### src/rtl/tcdm_downcast.sv
// -----------------------------------------------------------------------------
// tcdm_downcast
//   Width adapter from a wide TCDM initiator to a narrow TCDM target. It
//   accepts one wide request at a time and replays it as a series of narrow
//   beats. For reads it collects the narrow responses into one wide response.
//
// Optional feature macro: TCDM_DOWNCAST_SKIP_EMPTY_EN
//   Defined   : beats whose byte-enable slice is all zero are not issued, and
//               their read lanes return 0.
//   Undefined : all N beats are always issued in order 0..N-1.
//
// Ports
//   clk_i, reset_i            clock, synchronous active-high reset
//   tcdm_master_*             wide side (this block is the target)
//     req_i/gnt_o             request handshake (gnt_o high only in IDLE)
//     addr_i/wen_i/data_i/be_i request fields (wen=1 write, wen=0 read)
//     r_data_o/r_valid_o/r_ready_i  read response channel
//   tcdm_slave_*              narrow side (this block is the initiator)
//     req_o/gnt_i             per-beat request handshake
//     addr_o/wen_o/data_o/be_o beat fields
//     r_data_i/r_valid_i/r_ready_o  narrow read responses, in issue order
// -----------------------------------------------------------------------------
module tcdm_downcast #(
  parameter int unsigned WIDE_WIDTH   = 64,
  parameter int unsigned NARROW_WIDTH = 16,
  parameter int unsigned ADDR_WIDTH   = 32
) (
  input  logic                      clk_i,
  input  logic                      reset_i,
  // wide initiator-facing port
  input  logic                      tcdm_master_req_i,
  output logic                      tcdm_master_gnt_o,
  input  logic [ADDR_WIDTH-1:0]     tcdm_master_addr_i,
  input  logic                      tcdm_master_wen_i,
  input  logic [WIDE_WIDTH-1:0]     tcdm_master_data_i,
  input  logic [WIDE_WIDTH/8-1:0]   tcdm_master_be_i,
  output logic [WIDE_WIDTH-1:0]     tcdm_master_r_data_o,
  output logic                      tcdm_master_r_valid_o,
  input  logic                      tcdm_master_r_ready_i,
  // narrow target-facing port
  output logic                      tcdm_slave_req_o,
  input  logic                      tcdm_slave_gnt_i,
  output logic [ADDR_WIDTH-1:0]     tcdm_slave_addr_o,
  output logic                      tcdm_slave_wen_o,
  output logic [NARROW_WIDTH-1:0]   tcdm_slave_data_o,
  output logic [NARROW_WIDTH/8-1:0] tcdm_slave_be_o,
  input  logic [NARROW_WIDTH-1:0]   tcdm_slave_r_data_i,
  input  logic                      tcdm_slave_r_valid_i,
  output logic                      tcdm_slave_r_ready_o
);

  localparam int unsigned N  = WIDE_WIDTH / NARROW_WIDTH;
  localparam int unsigned NB = NARROW_WIDTH / 8;
  localparam int unsigned WB = WIDE_WIDTH / 8;
  localparam int unsigned LW = (N > 1) ? $clog2(N) : 1;
  // Beat indices carry one extra bit so the value N can mean "no more beats".
  localparam int unsigned IW = LW + 1;
  localparam logic [IW-1:0] IDX_END = IW'(N);

  if (N < 2) begin : g_err_ratio
    $error("tcdm_downcast: WIDE_WIDTH/NARROW_WIDTH must be at least 2");
  end
  if ((N & (N - 1)) != 0) begin : g_err_pow2
    $error("tcdm_downcast: WIDE_WIDTH/NARROW_WIDTH must be a power of two");
  end
  if ((NARROW_WIDTH % 8) != 0) begin : g_err_bytes
    $error("tcdm_downcast: NARROW_WIDTH must be a multiple of 8");
  end

  typedef enum logic [1:0] {IDLE, ISSUE, WAIT_R, RESP} state_e;

  state_e                  state_q, state_d;
  logic [IW-1:0]           issue_idx_q, issue_idx_d;
  logic [IW-1:0]           resp_idx_q, resp_idx_d;
  logic [N-1:0]            mask_q, mask_d;
  logic [WIDE_WIDTH-1:0]   buf_q, buf_d;
  logic [ADDR_WIDTH-1:0]   addr_q, addr_d;
  logic                    wen_q, wen_d;
  logic [WIDE_WIDTH-1:0]   data_q, data_d;
  logic [WB-1:0]           be_q, be_d;

  logic [IW-1:0]           first_idx;
  logic [IW-1:0]           nxt_issue;
  logic [LW-1:0]           issue_lane;
  logic [LW-1:0]           resp_lane;

  // Lowest enabled beat at or above 'from'; IDX_END when none is left.
  function automatic logic [IW-1:0] next_en(input logic [N-1:0] m,
                                            input logic [IW-1:0] from);
    logic [IW-1:0] r;
    r = IDX_END;
    for (int k = N - 1; k >= 0; k--) begin
      if (m[k] && (k >= int'(from))) r = IW'(k);
    end
    return r;
  endfunction

`ifdef TCDM_DOWNCAST_SKIP_EMPTY_EN
  function automatic logic [N-1:0] beat_mask(input logic [WB-1:0] be);
    logic [N-1:0] m;
    for (int k = 0; k < N; k++) m[k] = |be[k*NB +: NB];
    return m;
  endfunction
`endif

  assign issue_lane = issue_idx_q[LW-1:0];
  assign resp_lane  = resp_idx_q[LW-1:0];

  always_comb begin
    state_d     = state_q;
    issue_idx_d = issue_idx_q;
    resp_idx_d  = resp_idx_q;
    mask_d      = mask_q;
    buf_d       = buf_q;
    addr_d      = addr_q;
    wen_d       = wen_q;
    data_d      = data_q;
    be_d        = be_q;
    first_idx   = IDX_END;
    nxt_issue   = IDX_END;

    tcdm_master_gnt_o     = 1'b0;
    tcdm_master_r_valid_o = 1'b0;
    tcdm_master_r_data_o  = '0;
    tcdm_slave_req_o      = 1'b0;
    tcdm_slave_addr_o     = '0;
    tcdm_slave_wen_o      = 1'b0;
    tcdm_slave_data_o     = '0;
    tcdm_slave_be_o       = '0;
    tcdm_slave_r_ready_o  = 1'b0;

    // Response collection runs alongside issuing, so a grant for the last
    // beat and a response for an earlier beat in one cycle are both taken.
    if ((state_q == ISSUE) || (state_q == WAIT_R)) begin
      tcdm_slave_r_ready_o = 1'b1;
      if (!wen_q && tcdm_slave_r_valid_i && (resp_idx_q != IDX_END)) begin
        buf_d[32'(resp_lane)*NARROW_WIDTH +: NARROW_WIDTH] = tcdm_slave_r_data_i;
        resp_idx_d = next_en(mask_q, resp_idx_q + IW'(1));
      end
    end

    case (state_q)
      IDLE: begin
        tcdm_master_gnt_o = 1'b1;
        if (tcdm_master_req_i) begin
          addr_d = tcdm_master_addr_i & ~ADDR_WIDTH'(WB - 1);
          wen_d  = tcdm_master_wen_i;
          data_d = tcdm_master_data_i;
          be_d   = tcdm_master_be_i;
`ifdef TCDM_DOWNCAST_SKIP_EMPTY_EN
          mask_d = beat_mask(tcdm_master_be_i);
`else
          mask_d = '1;
`endif
          buf_d       = '0;
          first_idx   = next_en(mask_d, '0);
          issue_idx_d = first_idx;
          resp_idx_d  = first_idx;
          // An empty write completes on acceptance; an empty read answers 0.
          if (first_idx != IDX_END)  state_d = ISSUE;
          else if (!tcdm_master_wen_i) state_d = RESP;
        end
      end
      ISSUE: begin
        tcdm_slave_req_o  = 1'b1;
        tcdm_slave_addr_o = addr_q + ADDR_WIDTH'(32'(issue_lane) * NB);
        tcdm_slave_wen_o  = wen_q;
        tcdm_slave_data_o = data_q[32'(issue_lane)*NARROW_WIDTH +: NARROW_WIDTH];
        tcdm_slave_be_o   = be_q[32'(issue_lane)*NB +: NB];
        if (tcdm_slave_gnt_i) begin
          nxt_issue = next_en(mask_q, issue_idx_q + IW'(1));
          if (nxt_issue != IDX_END) begin
            issue_idx_d = nxt_issue;
          end else begin
            issue_idx_d = IDX_END;
            if (wen_q)                     state_d = IDLE;
            else if (resp_idx_d == IDX_END) state_d = RESP;
            else                           state_d = WAIT_R;
          end
        end
      end
      WAIT_R: begin
        if (resp_idx_d == IDX_END) state_d = RESP;
      end
      RESP: begin
        tcdm_master_r_valid_o = 1'b1;
        tcdm_master_r_data_o  = buf_q;
        if (tcdm_master_r_ready_i) state_d = IDLE;
      end
      default: state_d = IDLE;
    endcase
  end

  // Control state and the response buffer are cleared by reset.
  always_ff @(posedge clk_i) begin
    if (reset_i) begin
      state_q     <= IDLE;
      issue_idx_q <= '0;
      resp_idx_q  <= '0;
      mask_q      <= '0;
      buf_q       <= '0;
    end else begin
      state_q     <= state_d;
      issue_idx_q <= issue_idx_d;
      resp_idx_q  <= resp_idx_d;
      mask_q      <= mask_d;
      buf_q       <= buf_d;
    end
  end

  // Request holding registers only load in IDLE and never reach an output
  // outside ISSUE, so they need no reset.
  always_ff @(posedge clk_i) begin
    addr_q <= addr_d;
    wen_q  <= wen_d;
    data_q <= data_d;
    be_q   <= be_d;
  end

endmodule

### config.mk
export PLATFORM = asap7
export DESIGN_NAME = tcdm_downcast
export DESIGN_NICKNAME = d
export VERILOG_FILES = /design/src/rtl/tcdm_downcast.sv
export SDC_FILE = /design/constraint.sdc
export NUM_CORES = 1
export LEC_CHECK = 0
export BUFFER_PORTS_ARGS = -buffer_cell BUFx2_ASAP7_75t_R
export CAP_MARGIN = 20
export CORE_MARGIN = 2
export CORE_UTILIZATION = 35
export CORNER = BC
export DETAILED_ROUTE_END_ITERATION = 7
export PLACE_DENSITY_LB_ADDON = 0.1
export RECOVER_POWER = 50
export SETUP_SLACK_MARGIN = 2.0
export SKIP_LAST_GASP = 1
export SLEW_MARGIN = 10
export SYNTH_ARGS = -nofsm -noshare
export SYNTH_HDL_FRONTEND = slang
export SYNTH_SLANG_ARGS = --single-unit
### constraint.sdc
# times in ps, capacitances in fF
create_clock -name clk_i -period 240 [get_ports clk_i]
set_input_delay 0 -clock clk_i [delete_from_list [all_inputs] [get_ports clk_i]]
set_output_delay 0 -clock clk_i [all_outputs]
set_load 2 [all_outputs]
==> results of run 1 <==
## worst max-delay path, delay by kind of cell, from the launching register on
kind,cells,cell delay (ps)
AOI/OAI and AO/OA,2,39
and+or+nand+nor,1,22
DFF,1,48
buffers and inverters,2,42
## area by class of cell
cell class	count	area [µm²]
sequential	175	51.1
fill	1611	136
multi-input combinational	568	54.2
clock inverter	5	0.554
timing repair buffer	804	60.2
tap	130	3.79
clock buffer	27	5.92
tie	1	0.0437
inverter	48	2.14
## how the worst min path moves through the flow
| stage | startpoint | endpoint | slack (ps) | depth (start not counted) |
|---|---|---|---|---|
| after floorplan | reset_i | state_q[1] | -5 | 1 |
| after global placement | reset_i | state_q[1] | 11 | 2 |
| after detailed placement | reset_i | state_q[1] | 11 | 2 |
| after CTS | tcdm_master_data_i[63] | data_q[63] | -54 | 2 |
| after global routing | tcdm_master_data_i[55] | data_q[55] | -31 | 4 |
| final | tcdm_master_data_i[8] | data_q[8] | -28 | 4 |
## power by group
group          leakage (µW)  internal [µW]  switching [µW]
combinational        0.0751            799             599
clock               0.00616            713             462
sequential           0.0280           1520             204
## per-stage QoR
stage	util	instance area, µm²
2_1_floorplan	-	113
3_3_place_gp	0.418	131
3_5_place_dp	0.418	131
4_1_cts	0.497	156
5_1_grt	0.567	178
6_report	0.567	178
## sequential cells by signal (all words and copies together), names as in the netlist
| signal | count |
|---|---|
| addr_q | 29 |
| be_q | 8 |
| buf_q | 64 |
| data_q | 64 |
| issue_idx_q | 3 |
| mask_q | 1 |
| resp_idx_q | 3 |
| state_q | 2 |
| wen_q | 1 |
## what timing repair did
action | CTS | global route
hold endpoints to repair | 175 | 175
hold buffers | 246 | 294
endpoints found under the setup margin | 90 | 65
gates resized for setup | 10 | 8
pin swaps | 0 | 1
setup buffers | 2 | 0
cloned | 0 | 1
## cell usage in the layout (no fill, tap or decap), types with 2 or more instances in the layout
master and n:
NAND2x1_ASAP7_75t_R 103, BUFx2_ASAP7_75t_R 782, BUFx6f_ASAP7_75t_R 6, AND2x2_ASAP7_75t_R 6, OA211x2_ASAP7_75t_R 102, BUFx10_ASAP7_75t_R 17
INVx1_ASAP7_75t_R 46, AO32x1_ASAP7_75t_R 3, BUFx12_ASAP7_75t_R 4, NOR2x1_ASAP7_75t_R 201, DFFHQNx1_ASAP7_75t_R 172, BUFx3_ASAP7_75t_R 11
BUFx24_ASAP7_75t_R 4, AND3x1_ASAP7_75t_R 2, DFFHQNx2_ASAP7_75t_R 3, OR3x1_ASAP7_75t_R 2, BUFx4f_ASAP7_75t_R 3, AO21x1_ASAP7_75t_R 106
AOI21x1_ASAP7_75t_R 2, OA21x2_ASAP7_75t_R 24, NAND2x2_ASAP7_75t_R 2, INVx5_ASAP7_75t_R 2, BUFx12f_ASAP7_75t_R 2, INVx6_ASAP7_75t_R 3
## kinds of logic after synthesis
group,share of synthesized area
fa+ha+maj,0.00116
buf+inv,0.0680
compound gates,0.219
other cells,0.000388
xor+xnor,0.00284
flops,0.453
simple gates,0.256
## layer usage
layer,up-vias,global-route usage
M3,537,0.136
M7,-,0
M1,4349,-
M4,155,0.0325
M2,5417,0.166
M6,0,0
M5,0,0.0281
==> impl_table.tex, run 1 <==
\begin{tabular}{lr}
\hline
Metric & Value \\
\hline
\multicolumn{2}{l}{\textbf{Status}} \\
\quad Run status & finished with violations \\
\quad Violations in the final reports & hold timing \\
\multicolumn{2}{l}{\textbf{Power}} \\
\quad Power density over the cells & 24200 nW/µm² \\
\quad Overall Power & 4300 µW \\
\quad Maximum ir drop on the vdd rail & 0.00665 V \\
\quad Leakage power total & 0.109 µW \\
\multicolumn{2}{l}{\textbf{Timing}} \\
\quad Final setup TNS & 0 ps \\
\quad Hold Slack & -27.7 ps \\
\quad Final setup violation count & 0 \\
\quad RSZ-0062 raised after global routing & true \\
\quad Worst path setup slack after routing & 0.432 ps \\
\quad Relative slew margins & 0.591 \\
\quad Max-slew violation count & 0 \\
\quad Final critical delay including setup and external delays & 240 ps \\
\quad Final Hold Viols & 30 \\
\quad Top achievable clock speed & 4170 MHz \\
\quad Least-Margin Pin Slew & 131 ps \\
\quad Worst setup skew after layout & 4.69 ps \\
\quad Final period utilization & 0.998 \\
\multicolumn{2}{l}{\textbf{Clock tree}} \\
\quad Clock tree from TritonCTS & done \\
\quad Number of buffers added by the clock tree synthesis step & 17 \\
\quad CTS H-tree lvls & 4 \\
\quad Clock transition at the registers of the reported paths & 15 ps \\
\quad Clk buf depth & 2 \\
\quad Root buffer cell & BUFx4\_ASAP7\_75t\_R \\
\quad Clock latency of the later-clocked register in the worst-skew pair & 64 ps \\
\quad Num Clock Sinks & 175 \\
\multicolumn{2}{l}{\textbf{Flow run}} \\
\quad Max capacitance violation total & 0 \\
\multicolumn{2}{l}{\textbf{Finish}} \\
\quad Ratio of cells with drive above 1 in the final layout & 0.604 \\
\quad Area delta synth->final & 57.8\% \\
\quad Final \#Nets & 1742 \\
\quad Cell Count, Final, Fillers Out & 1758 \\
\quad Number of antenna cells inserted & 0 \\
\multicolumn{2}{l}{\textbf{Drt}} \\
\quad Post-route ant nets & 0 \\
\quad Wire per inst & 1.89 µm \\
\quad M3 wire length & 1.51 mm \\
\quad Number of DRC markers in iteration 0 & 229 \\
\quad Total vias in the final route & 10500 \\
\quad Routed vias/inst & 5.95 \\
\quad Drt first pass iters & 4 \\
\quad DRC violation count after routing & 0 \\
\quad Post-route M2 wirelength & 1.34 mm \\
\quad Wirelength, routed & 3.32 mm \\
\quad M4 wirelength from detailed routing & 288 µm \\
\quad Top Layer Used & M5 \\
\multicolumn{2}{l}{\textbf{Synthesis}} \\
\quad Cell type contributing the most total cell area after synthesis & DFFHQNx1\_ASAP7\_75t\_R \\
\quad Dominant synthesized flop cell & DFFHQNx1\_ASAP7\_75t\_R \\
\quad Share of the synthesized area in the top cell type & 0.453 \\
\quad Synth Instances & 862 \\
\quad Synth top cells by count & 201 x NOR2x1\_ASAP7\_75t\_R, 175 x DFFHQNx1\_ASAP7\_75t\_R, 106 x AO21x1\_ASAP7\_75t\_R, 104 x NAND2x1\_ASAP7\_75t\_R, 102 x OA211x2\_ASAP7\_75t\_R \\
\quad FFs w/ async S/R, synth & 0 \\
\quad Leading cell type by number of instances after synthesis & NOR2x1\_ASAP7\_75t\_R \\
\quad Biggest area contributors in the synthesized netlist & DFFHQNx1\_ASAP7\_75t\_R 45\%, NOR2x1\_ASAP7\_75t\_R 16\%, OA211x2\_ASAP7\_75t\_R 11\%, AO21x1\_ASAP7\_75t\_R 8.2\%, NAND2x1\_ASAP7\_75t\_R 8.1\% \\
\quad Yosys warns & 1 \\
\quad Number of distinct library cells after synthesis & 32 \\
\quad Post-synthesis area per instance & 0.131 µm² \\
\quad Post-synthesis net count & 989 \\
\quad Post-synthesis instance area & 113 µm² \\
\quad Sequential-to-total area share from yosys stat & 0.453 \\
\quad Yosys reg bits & 175 \\
\multicolumn{2}{l}{\textbf{Placed design}} \\
\quad Number of I/O port buffers & 241 \\
\quad Number of placed cells counting well taps & 1183 \\
\quad Worst slack at placement & 29.0 ps \\
\quad Post-DP HPWL & 2.07 mm \\
\quad Weighted congestion at the end of routability-driven global placement & 0.549 \\
\multicolumn{2}{l}{\textbf{GRT}} \\
\quad Number of global-route vias before repair & 8543 \\
\quad Global router's overall resource usage & 0.0738 \\
\quad Aggregate global routing overflow & 0 \\
\quad First-pass GRT wire length & 4.57 mm \\
\quad Maximum number of pins on one net before global-route repair & 79 \\
\multicolumn{2}{l}{\textbf{Critical path}} \\
\quad Worst-case reg-to-reg path depth & 6 \\
\quad Capture point of the critical path & tcdm\_slave\_data\_o[9] \\
\quad Required time of the worst setup path & 240 ps \\
\quad Setup crit end kind & output pin \\
\quad Register-to-register setup slack & 6 ps \\
\quad Startpoint types & flip-flop \\
\quad Data arrival time of the worst path & 240 ps \\
\quad Launch instance of the worst register-to-register path & state\_q[1] \\
\quad Cell with the biggest individual delay on the critical path & DFFHQNx2\_ASAP7\_75t\_R \\
\quad Source of the critical timing path & issue\_idx\_q[1] \\
\quad Critical path, cell by cell & BUFx10 -> NAND2x1 -> OA211x2 -> OA21x2 -> BUFx2 \\
\quad Maximum net fanout on the critical path & 56 \\
\quad RR Endpoint & buf\_q[39] \\
\quad Class of the most critical setup path & reg2out \\
\quad Max incr delay on CP & 48 ps \\
\multicolumn{2}{l}{\textbf{Die}} \\
\quad Vertical die dimension & 21.9 µm \\
\quad Initial Util & 0.359 \\
\quad Area enclosed by the die boundary & 482 µm² \\
\quad Die X-Extent & 21.9 µm \\
\quad Number of rows created at floorplan & 65 \\
\quad Core region area & 314 µm² \\
\quad I/O pin cnt & 246 \\
\multicolumn{2}{l}{\textbf{Hold path}} \\
\quad Kind of path behind the tightest hold check & in2reg \\
\hline
\end{tabular}
Power figures use the tool's default switching activity.
==> run 2: changes to the inputs <==
- HOLD_SLACK_MARGIN: unset -> 12.0
- clock period: 240 -> 270 ps (I/O delays scaled with it)
==> impl_table.tex, run 2 (synthesized netlist as in run 1, its figures left out) <==
\begin{tabular}{lr}
\hline
Metric & Value \\
\hline
\multicolumn{2}{l}{\textbf{Status}} \\
\quad Run status & finished with violations \\
\quad Violations in the final reports & hold timing \\
\multicolumn{2}{l}{\textbf{GRT}} \\
\quad Aggregate global routing overflow & 0 (unchanged) \\
\quad Global router's overall resource usage & 0.0723 (-0.00147) \\
\quad First-pass GRT wire length & 4.49 mm (-1.8\%) \\
\quad Maximum number of pins on one net before global-route repair & 81 (+2.5\%) \\
\quad Number of global-route vias before repair & 8389 (-1.8\%) \\
\multicolumn{2}{l}{\textbf{Drt}} \\
\quad Post-route ant nets & 0 (unchanged) \\
\quad Drt first pass iters & 4 (unchanged) \\
\quad Wire per inst & 1.86 µm (-1.4\%) \\
\quad DRC violation count after routing & 0 (unchanged) \\
\quad Wirelength, routed & 3.25 mm (-2.1\%) \\
\quad Routed vias/inst & 5.95 (about the same) \\
\quad Total vias in the final route & 10400 (-0.65\%) \\
\quad Number of DRC markers in iteration 0 & 212 (-7.4\%) \\
\multicolumn{2}{l}{\textbf{Timing}} \\
\quad RSZ-0062 raised after global routing & false \\
\quad Final period utilization & 0.960 \\
\quad Final setup TNS & 0 ps (unchanged) \\
\quad Max-slew violation count & 0 (unchanged) \\
\quad Relative slew margins & 0.544 (-0.0471) \\
\quad Least-Margin Pin Slew & 146 ps (+15.1 ps) \\
\quad Top achievable clock speed & 3860 MHz \\
\quad Worst setup skew after layout & 4.17 ps (-0.517 ps) \\
\quad Final critical delay including setup and external delays & 259 ps \\
\quad Hold Slack & -14.7 ps (+12.9 ps) \\
\quad Final Hold Viols & 67 (+120\%) \\
\quad Final setup violation count & 0 (unchanged) \\
\multicolumn{2}{l}{\textbf{Finish}} \\
\quad Biggest registers after layout & buf\_q x64, data\_q x64, addr\_q x29 \\
\quad Final \#Nets & 1730 (-0.69\%) \\
\quad Area delta synth->final & 54.9\% \\
\quad Number of antenna cells inserted & 0 (unchanged) \\
\quad Ratio of cells with drive above 1 in the final layout & 0.598 (-0.00690) \\
\quad Most common library cell in the layout ignoring fill and taps & BUFx2\_ASAP7\_75t\_R \\
\quad Most used cells in the layout excluding fill and tap cells & 783 x BUFx2\_ASAP7\_75t\_R, 201 x NOR2x1\_ASAP7\_75t\_R, 174 x DFFHQNx1\_ASAP7\_75t\_R \\
\quad Number of fill cells in the layout & 1641 (+1.9\%) \\
\quad Cell Count, Final, Fillers Out & 1745 (-0.74\%) \\
\multicolumn{2}{l}{\textbf{Die}} \\
\quad Die X-Extent & 21.9 µm (unchanged) \\
\quad Initial Util & 0.359 (unchanged) \\
\quad Core region area & 314 µm² (unchanged) \\
\quad Area enclosed by the die boundary & 482 µm² (unchanged) \\
\quad Number of rows created at floorplan & 65 (unchanged) \\
\quad Vertical die dimension & 21.9 µm (unchanged) \\
\quad I/O pin cnt & 246 (unchanged) \\
\multicolumn{2}{l}{\textbf{Placed design}} \\
\quad Post-DP HPWL & 2.07 mm (about the same) \\
\quad Number of I/O port buffers & 241 (unchanged) \\
\quad Number of placed cells counting well taps & 1179 (-0.34\%) \\
\quad Weighted congestion at the end of routability-driven global placement & 0.557 (+1.5\%) \\
\multicolumn{2}{l}{\textbf{Hold path}} \\
\quad Kind of path behind the tightest hold check & in2reg \\
\quad Start point of the worst min-delay path & tcdm\_master\_data\_i[55] \\
\multicolumn{2}{l}{\textbf{Critical path}} \\
\quad Maximum net fanout on the critical path & 74 (+32\%) \\
\quad Setup crit end kind & output pin \\
\quad Startpoint types & flip-flop \\
\quad Required time of the worst setup path & 270 ps (+30 ps) \\
\quad Data arrival time of the worst path & 259 ps (+20 ps) \\
\quad Launch instance of the worst register-to-register path & state\_q[1] \\
\quad Source of the critical timing path & issue\_idx\_q[1] \\
\quad Class of the most critical setup path & reg2out \\
\multicolumn{2}{l}{\textbf{Flow run}} \\
\quad Max capacitance violation total & 0 (unchanged) \\
\multicolumn{2}{l}{\textbf{Clock tree}} \\
\quad Clk buf depth & 2 (unchanged) \\
\quad CTS H-tree lvls & 4 (unchanged) \\
\quad Num Clock Sinks & 175 (unchanged) \\
\quad Clock latency of the later-clocked register in the worst-skew pair & 63 ps (about the same) \\
\quad Clock tree from TritonCTS & done \\
\quad Root buffer cell & BUFx4\_ASAP7\_75t\_R \\
\quad Clock transition at the registers of the reported paths & 14 ps (about the same) \\
\quad Number of buffers added by the clock tree synthesis step & 17 (unchanged) \\
\multicolumn{2}{l}{\textbf{Power}} \\
\quad Leakage power total & 0.105 µW (-4.1\%) \\
\quad Power density over the cells & 20900 nW/µm² (-13\%) \\
\quad Maximum ir drop on the vdd rail & 0.00558 V (-16\%) \\
\hline
\end{tabular}
## run 2: final timing paths
path | depth (start not counted) | to | slack (ps)
max | 5 | tcdm_slave_data_o[9] | 11
max reg2reg | 6 | buf_q[44] | 14
min | 5 | data_q[55] | -15
min reg2reg | 1 | resp_idx_q[2] | 54
## run 2: final cells by class
cell class,instances,area [µm²],share of cell area
repair buffers,792,58.4,0.335
flip-flops and latches,175,51.0,0.292
inverters,48,2.11,0.0121
tie cells,1,0.0437,0.000250
well taps,130,3.79,0.0217
multi-input cells,568,53.9,0.309
clock inverters,6,0.539,0.00309
clock buffers,25,4.77,0.0273
## run 2: through the flow
stage	utilization	hold WS, ps	setup slack, ps	area, µm²	power (µW)
after global routing	0.557	-17.9	3.98	175	3770
final	0.557	-14.7	10.7	175	3660
after global placement	0.416	11.0	46.4	131	2450
after floorplan	-	-5.27	72.8	113	2280
after CTS	0.490	-52.8	12.2	154	3530
after detailed placement	0.416	11.0	45.3	131	2450
## run 2: per-layer routing
layer | global-route usage | up-vias | routed length [µm]
M2 | 0.164 | 5421 | 1310
M3 | 0.130 | 492 | 1500
M5 | 0.0315 | 0 | 156
M7 | 0 | - | 0
M1 | - | 4325 | -
M4 | 0.0309 | 152 | 284
M6 | 0 | 0 | 0
## run 2: critical path: stages (launching register included)
cell and delay (ps):
DFFHQNx2_ASAP7_75t_R 45, BUFx6f_ASAP7_75t_R 29, NAND2x1_ASAP7_75t_R 28, OA211x2_ASAP7_75t_R 23
OA21x2_ASAP7_75t_R 16, BUFx2_ASAP7_75t_R 15
## run 2: power by group
group          switching [µW]  leakage [µW]  internal (µW)
Clock                     387       0.00488            499
Combinational             528        0.0719            708
Sequential                182        0.0279           1350
## run 2: what timing repair did
action / in CTS / in global routing
hold endpoints to repair: 175 / 175
hold buffers: 243 / 292
setup endpoints to repair: 11 / 12
setup buffers: 0 / 0
gates resized for setup: 1 / 2
==> run 3: changes to the inputs <==
- CORE_UTILIZATION: 35 -> 45
- SETUP_SLACK_MARGIN: 2.0 -> unset
==> impl_table.tex, run 3 (synthesized netlist as in run 1, its figures left out) <==
\begin{tabular}{lr}
\hline
Metric & Value \\
\hline
\multicolumn{2}{l}{\textbf{Timing}} \\
\quad Final period utilization & 1.03 (+0.0672) \\
\quad Top achievable clock speed & 3600 MHz (-6.5\%) \\
\quad Final critical delay including setup and external delays & 277 ps (+18.2 ps) \\
\quad Hold Slack & -14.2 ps (+0.512 ps) \\
\quad Least-Margin Pin Slew & 193 ps (+47.5 ps) \\
\quad Max-slew violation count & 0 (unchanged) \\
\quad Final Hold Viols & 68 (+1.5\%) \\
\quad Worst setup skew after layout & 3.60 ps (-0.570 ps) \\
\quad Relative slew margins & 0.396 (-0.148) \\
\quad Final setup violation count & 7 (+7) \\
\quad Worst path setup slack after routing & -7.48 ps (-18.2 ps) \\
\multicolumn{2}{l}{\textbf{Drt}} \\
\quad Post-route ant nets & 0 (unchanged) \\
\quad Wirelength, routed & 3.17 mm (-2.4\%) \\
\quad Wire per inst & 1.84 µm (-1.2\%) \\
\quad Total vias in the final route & 10500 (+1.4\%) \\
\quad Drt first pass iters & 4 (unchanged) \\
\quad DRC violation count after routing & 0 (unchanged) \\
\quad Routed vias/inst & 6.12 (+2.7\%) \\
\quad Number of DRC markers in iteration 0 & 270 (+27\%) \\
\multicolumn{2}{l}{\textbf{Clock tree}} \\
\quad Clock transition at the registers of the reported paths & 15 ps (about the same) \\
\quad Root buffer cell & BUFx4\_ASAP7\_75t\_R \\
\quad Num Clock Sinks & 175 (unchanged) \\
\quad Clock latency of the later-clocked register in the worst-skew pair & 62 ps (about the same) \\
\quad CTS H-tree lvls & 4 (unchanged) \\
\quad Clk buf depth & 2 (unchanged) \\
\quad Number of buffers added by the clock tree synthesis step & 17 (unchanged) \\
\quad Clock tree from TritonCTS & done \\
\multicolumn{2}{l}{\textbf{Critical path}} \\
\quad Maximum net fanout on the critical path & 74 (unchanged) \\
\quad Cell with the biggest individual delay on the critical path & DFFHQNx2\_ASAP7\_75t\_R \\
\quad Max incr delay on CP & 46 ps (about the same) \\
\quad Setup crit end kind & output pin \\
\quad Data arrival time of the worst path & 277 ps (+18 ps) \\
\quad Class of the most critical setup path & reg2out \\
\quad Startpoint types & flip-flop \\
\quad Kind of cell adding the most delay to the critical path & flip-flops \\
\quad Critical path, cell by cell & BUFx6f -> NAND2x1 -> OA211x2 -> OA21x2 -> BUFx2 \\
\quad Required time of the worst setup path & 270 ps (about the same) \\
\quad Buffers and inverters on the worst path & 2 (unchanged) \\
\multicolumn{2}{l}{\textbf{Status}} \\
\quad Run status & finished with violations \\
\quad Violations in the final reports & hold timing, setup timing \\
\multicolumn{2}{l}{\textbf{Hold path}} \\
\quad Kind of path behind the tightest hold check & in2reg \\
\multicolumn{2}{l}{\textbf{Placed design}} \\
\quad Number of I/O port buffers & 241 (unchanged) \\
\quad Weighted congestion at the end of routability-driven global placement & 0.538 (-3.4\%) \\
\quad Post-DP HPWL & 1.89 mm (-8.8\%) \\
\quad Number of placed cells counting well taps & 1166 (-1.1\%) \\
\multicolumn{2}{l}{\textbf{Power}} \\
\quad Fraction of power consumed by combinational cells & 0.326 (-0.012) \\
\quad Maximum ir drop on the vdd rail & 0.00887 V (+59\%) \\
\quad Power dissipated by switching net loads & 1120 µW (+2.1\%) \\
\quad Internal power & 2670 µW (+4.3\%) \\
\quad Relative contribution of the clock network to total power & 0.267 (+0.025) \\
\quad Leakage power total & 0.106 µW (+1.1\%) \\
\quad Power density over the cells & 21700 nW/µm² (+3.5\%) \\
\quad Sequential share of power & 0.407 (-0.013) \\
\quad Switching share of total power & 0.295 (-0.00443) \\
\multicolumn{2}{l}{\textbf{Die}} \\
\quad Initial Util & 0.457 (+0.0972) \\
\quad Die X-Extent & 19.8 µm (-9.7\%) \\
\quad Area enclosed by the die boundary & 393 µm² (-18\%) \\
\quad I/O pin cnt & 246 (unchanged) \\
\quad Number of rows created at floorplan & 58 (-11\%) \\
\quad Core region area & 247 µm² (-21\%) \\
\quad Vertical die dimension & 19.8 µm (-9.7\%) \\
\multicolumn{2}{l}{\textbf{Finish}} \\
\quad Most used cells in the layout excluding fill and tap cells & 772 x BUFx2\_ASAP7\_75t\_R, 201 x NOR2x1\_ASAP7\_75t\_R, 174 x DFFHQNx1\_ASAP7\_75t\_R \\
\quad Area delta synth->final & 55.1\% \\
\quad Ratio of cells with drive above 1 in the final layout & 0.599 (+0.00111) \\
\quad Number of fill cells in the layout & 1205 (-27\%) \\
\quad Biggest registers after layout & buf\_q x64, data\_q x64, addr\_q x29 \\
\quad Final \#Nets & 1724 (-0.35\%) \\
\quad Most common library cell in the layout ignoring fill and taps & BUFx2\_ASAP7\_75t\_R \\
\quad Cell Count, Final, Fillers Out & 1723 (-1.3\%) \\
\quad Number of antenna cells inserted & 0 (unchanged) \\
\multicolumn{2}{l}{\textbf{GRT}} \\
\quad Aggregate global routing overflow & 0 (unchanged) \\
\quad Global router's overall resource usage & 0.0833 (+0.0109) \\
\quad First-pass GRT wire length & 4.29 mm (-4.4\%) \\
\quad Number of global-route vias before repair & 8352 (-0.44\%) \\
\quad Maximum number of pins on one net before global-route repair & 92 (+14\%) \\
\multicolumn{2}{l}{\textbf{Flow run}} \\
\quad Max capacitance violation total & 0 (unchanged) \\
\hline
\end{tabular}
run 3: changes by cell type in the layout (fill, tap and decap cells not counted), moves of 3 or more:
cell                 change
BUFx3_ASAP7_75t_R        +4
INVx6_ASAP7_75t_R        +3
NAND2x1_ASAP7_75t_R      -5
BUFx4f_ASAP7_75t_R       -3
BUFx24_ASAP7_75t_R       +3
NAND2x2_ASAP7_75t_R      +5
BUFx2_ASAP7_75t_R       -11
run 3: final cells by class:
class,instances,area (µm²),share of cell area
flip-flops and latches,175,51.0,0.292
tie cells,1,0.0437,0.000250
well taps,116,3.38,0.0193
multi-input cells,568,54.2,0.310
repair buffers,786,57.9,0.331
clock inverters,7,0.685,0.00392
clock buffers,22,5.55,0.0318
inverters,48,2.11,0.0121
run 3: what timing repair did:
item,CTS,global route
resized for setup,1,5
setup buffers,0,0
hold buffers,240,288
pin swaps,0,1
endpoints found under the setup margin,18,5
endpoints found under the hold margin,175,175
run 3: through the flow:
step	TNS, ps	worst slack, ps	cell area, µm²	total power, µW	utilization
final	-31.0	-7.48	175	3790	0.708
after global routing	-81.0	-11.3	175	3890	0.708
after CTS	0	17.2	154	3640	0.623
after detailed placement	0	47.7	130	2440	0.527
after global placement	0	50.1	130	2430	0.527
after floorplan	0	72.8	113	2280	-
run 3: final timing paths:
kind / start / depth (start not counted) / end / slack, ps
min: tcdm_master_data_i[35] / 5 / data_q[35] / -14
min reg2reg: mask_q[0] / 1 / resp_idx_q[2] / 55
max: issue_idx_q[1] / 5 / tcdm_slave_data_o[9] / -7
max reg2reg: state_q[1] / 7 / issue_idx_q[1] / 22
run 3: worst min-delay path, cell delays in order:
cell and delay, ps:
BUFx2_ASAP7_75t_R 11, BUFx2_ASAP7_75t_R 12, BUFx2_ASAP7_75t_R 12, AO21x1_ASAP7_75t_R 14, BUFx2_ASAP7_75t_R 12
run 3: power groups by stage:
| stage | clock network, µW | registers [µW] | logic, µW |
|---|---|---|---|
| 2_1_floorplan | 0 | 1550 | 730 |
| 6_report | 1010 | 1540 | 1230 |
| 3_3_place_gp | 0 | 1560 | 867 |
| 3_5_place_dp | 0 | 1570 | 870 |
| 4_1_cts | 1020 | 1530 | 1080 |
| 5_1_grt | 1050 | 1550 | 1290 |
run 3: layer usage:
layer	wire, µm	up-vias	global-route usage	part of all wire
M1	-	4311	-	-
M2	1170	5462	0.187	0.37
M3	1510	618	0.154	0.48
M4	341	145	0.0393	0.11
M5	148	2	0.0295	0.047
M6	3	0	0	0.00095
M7	0	-	0	0
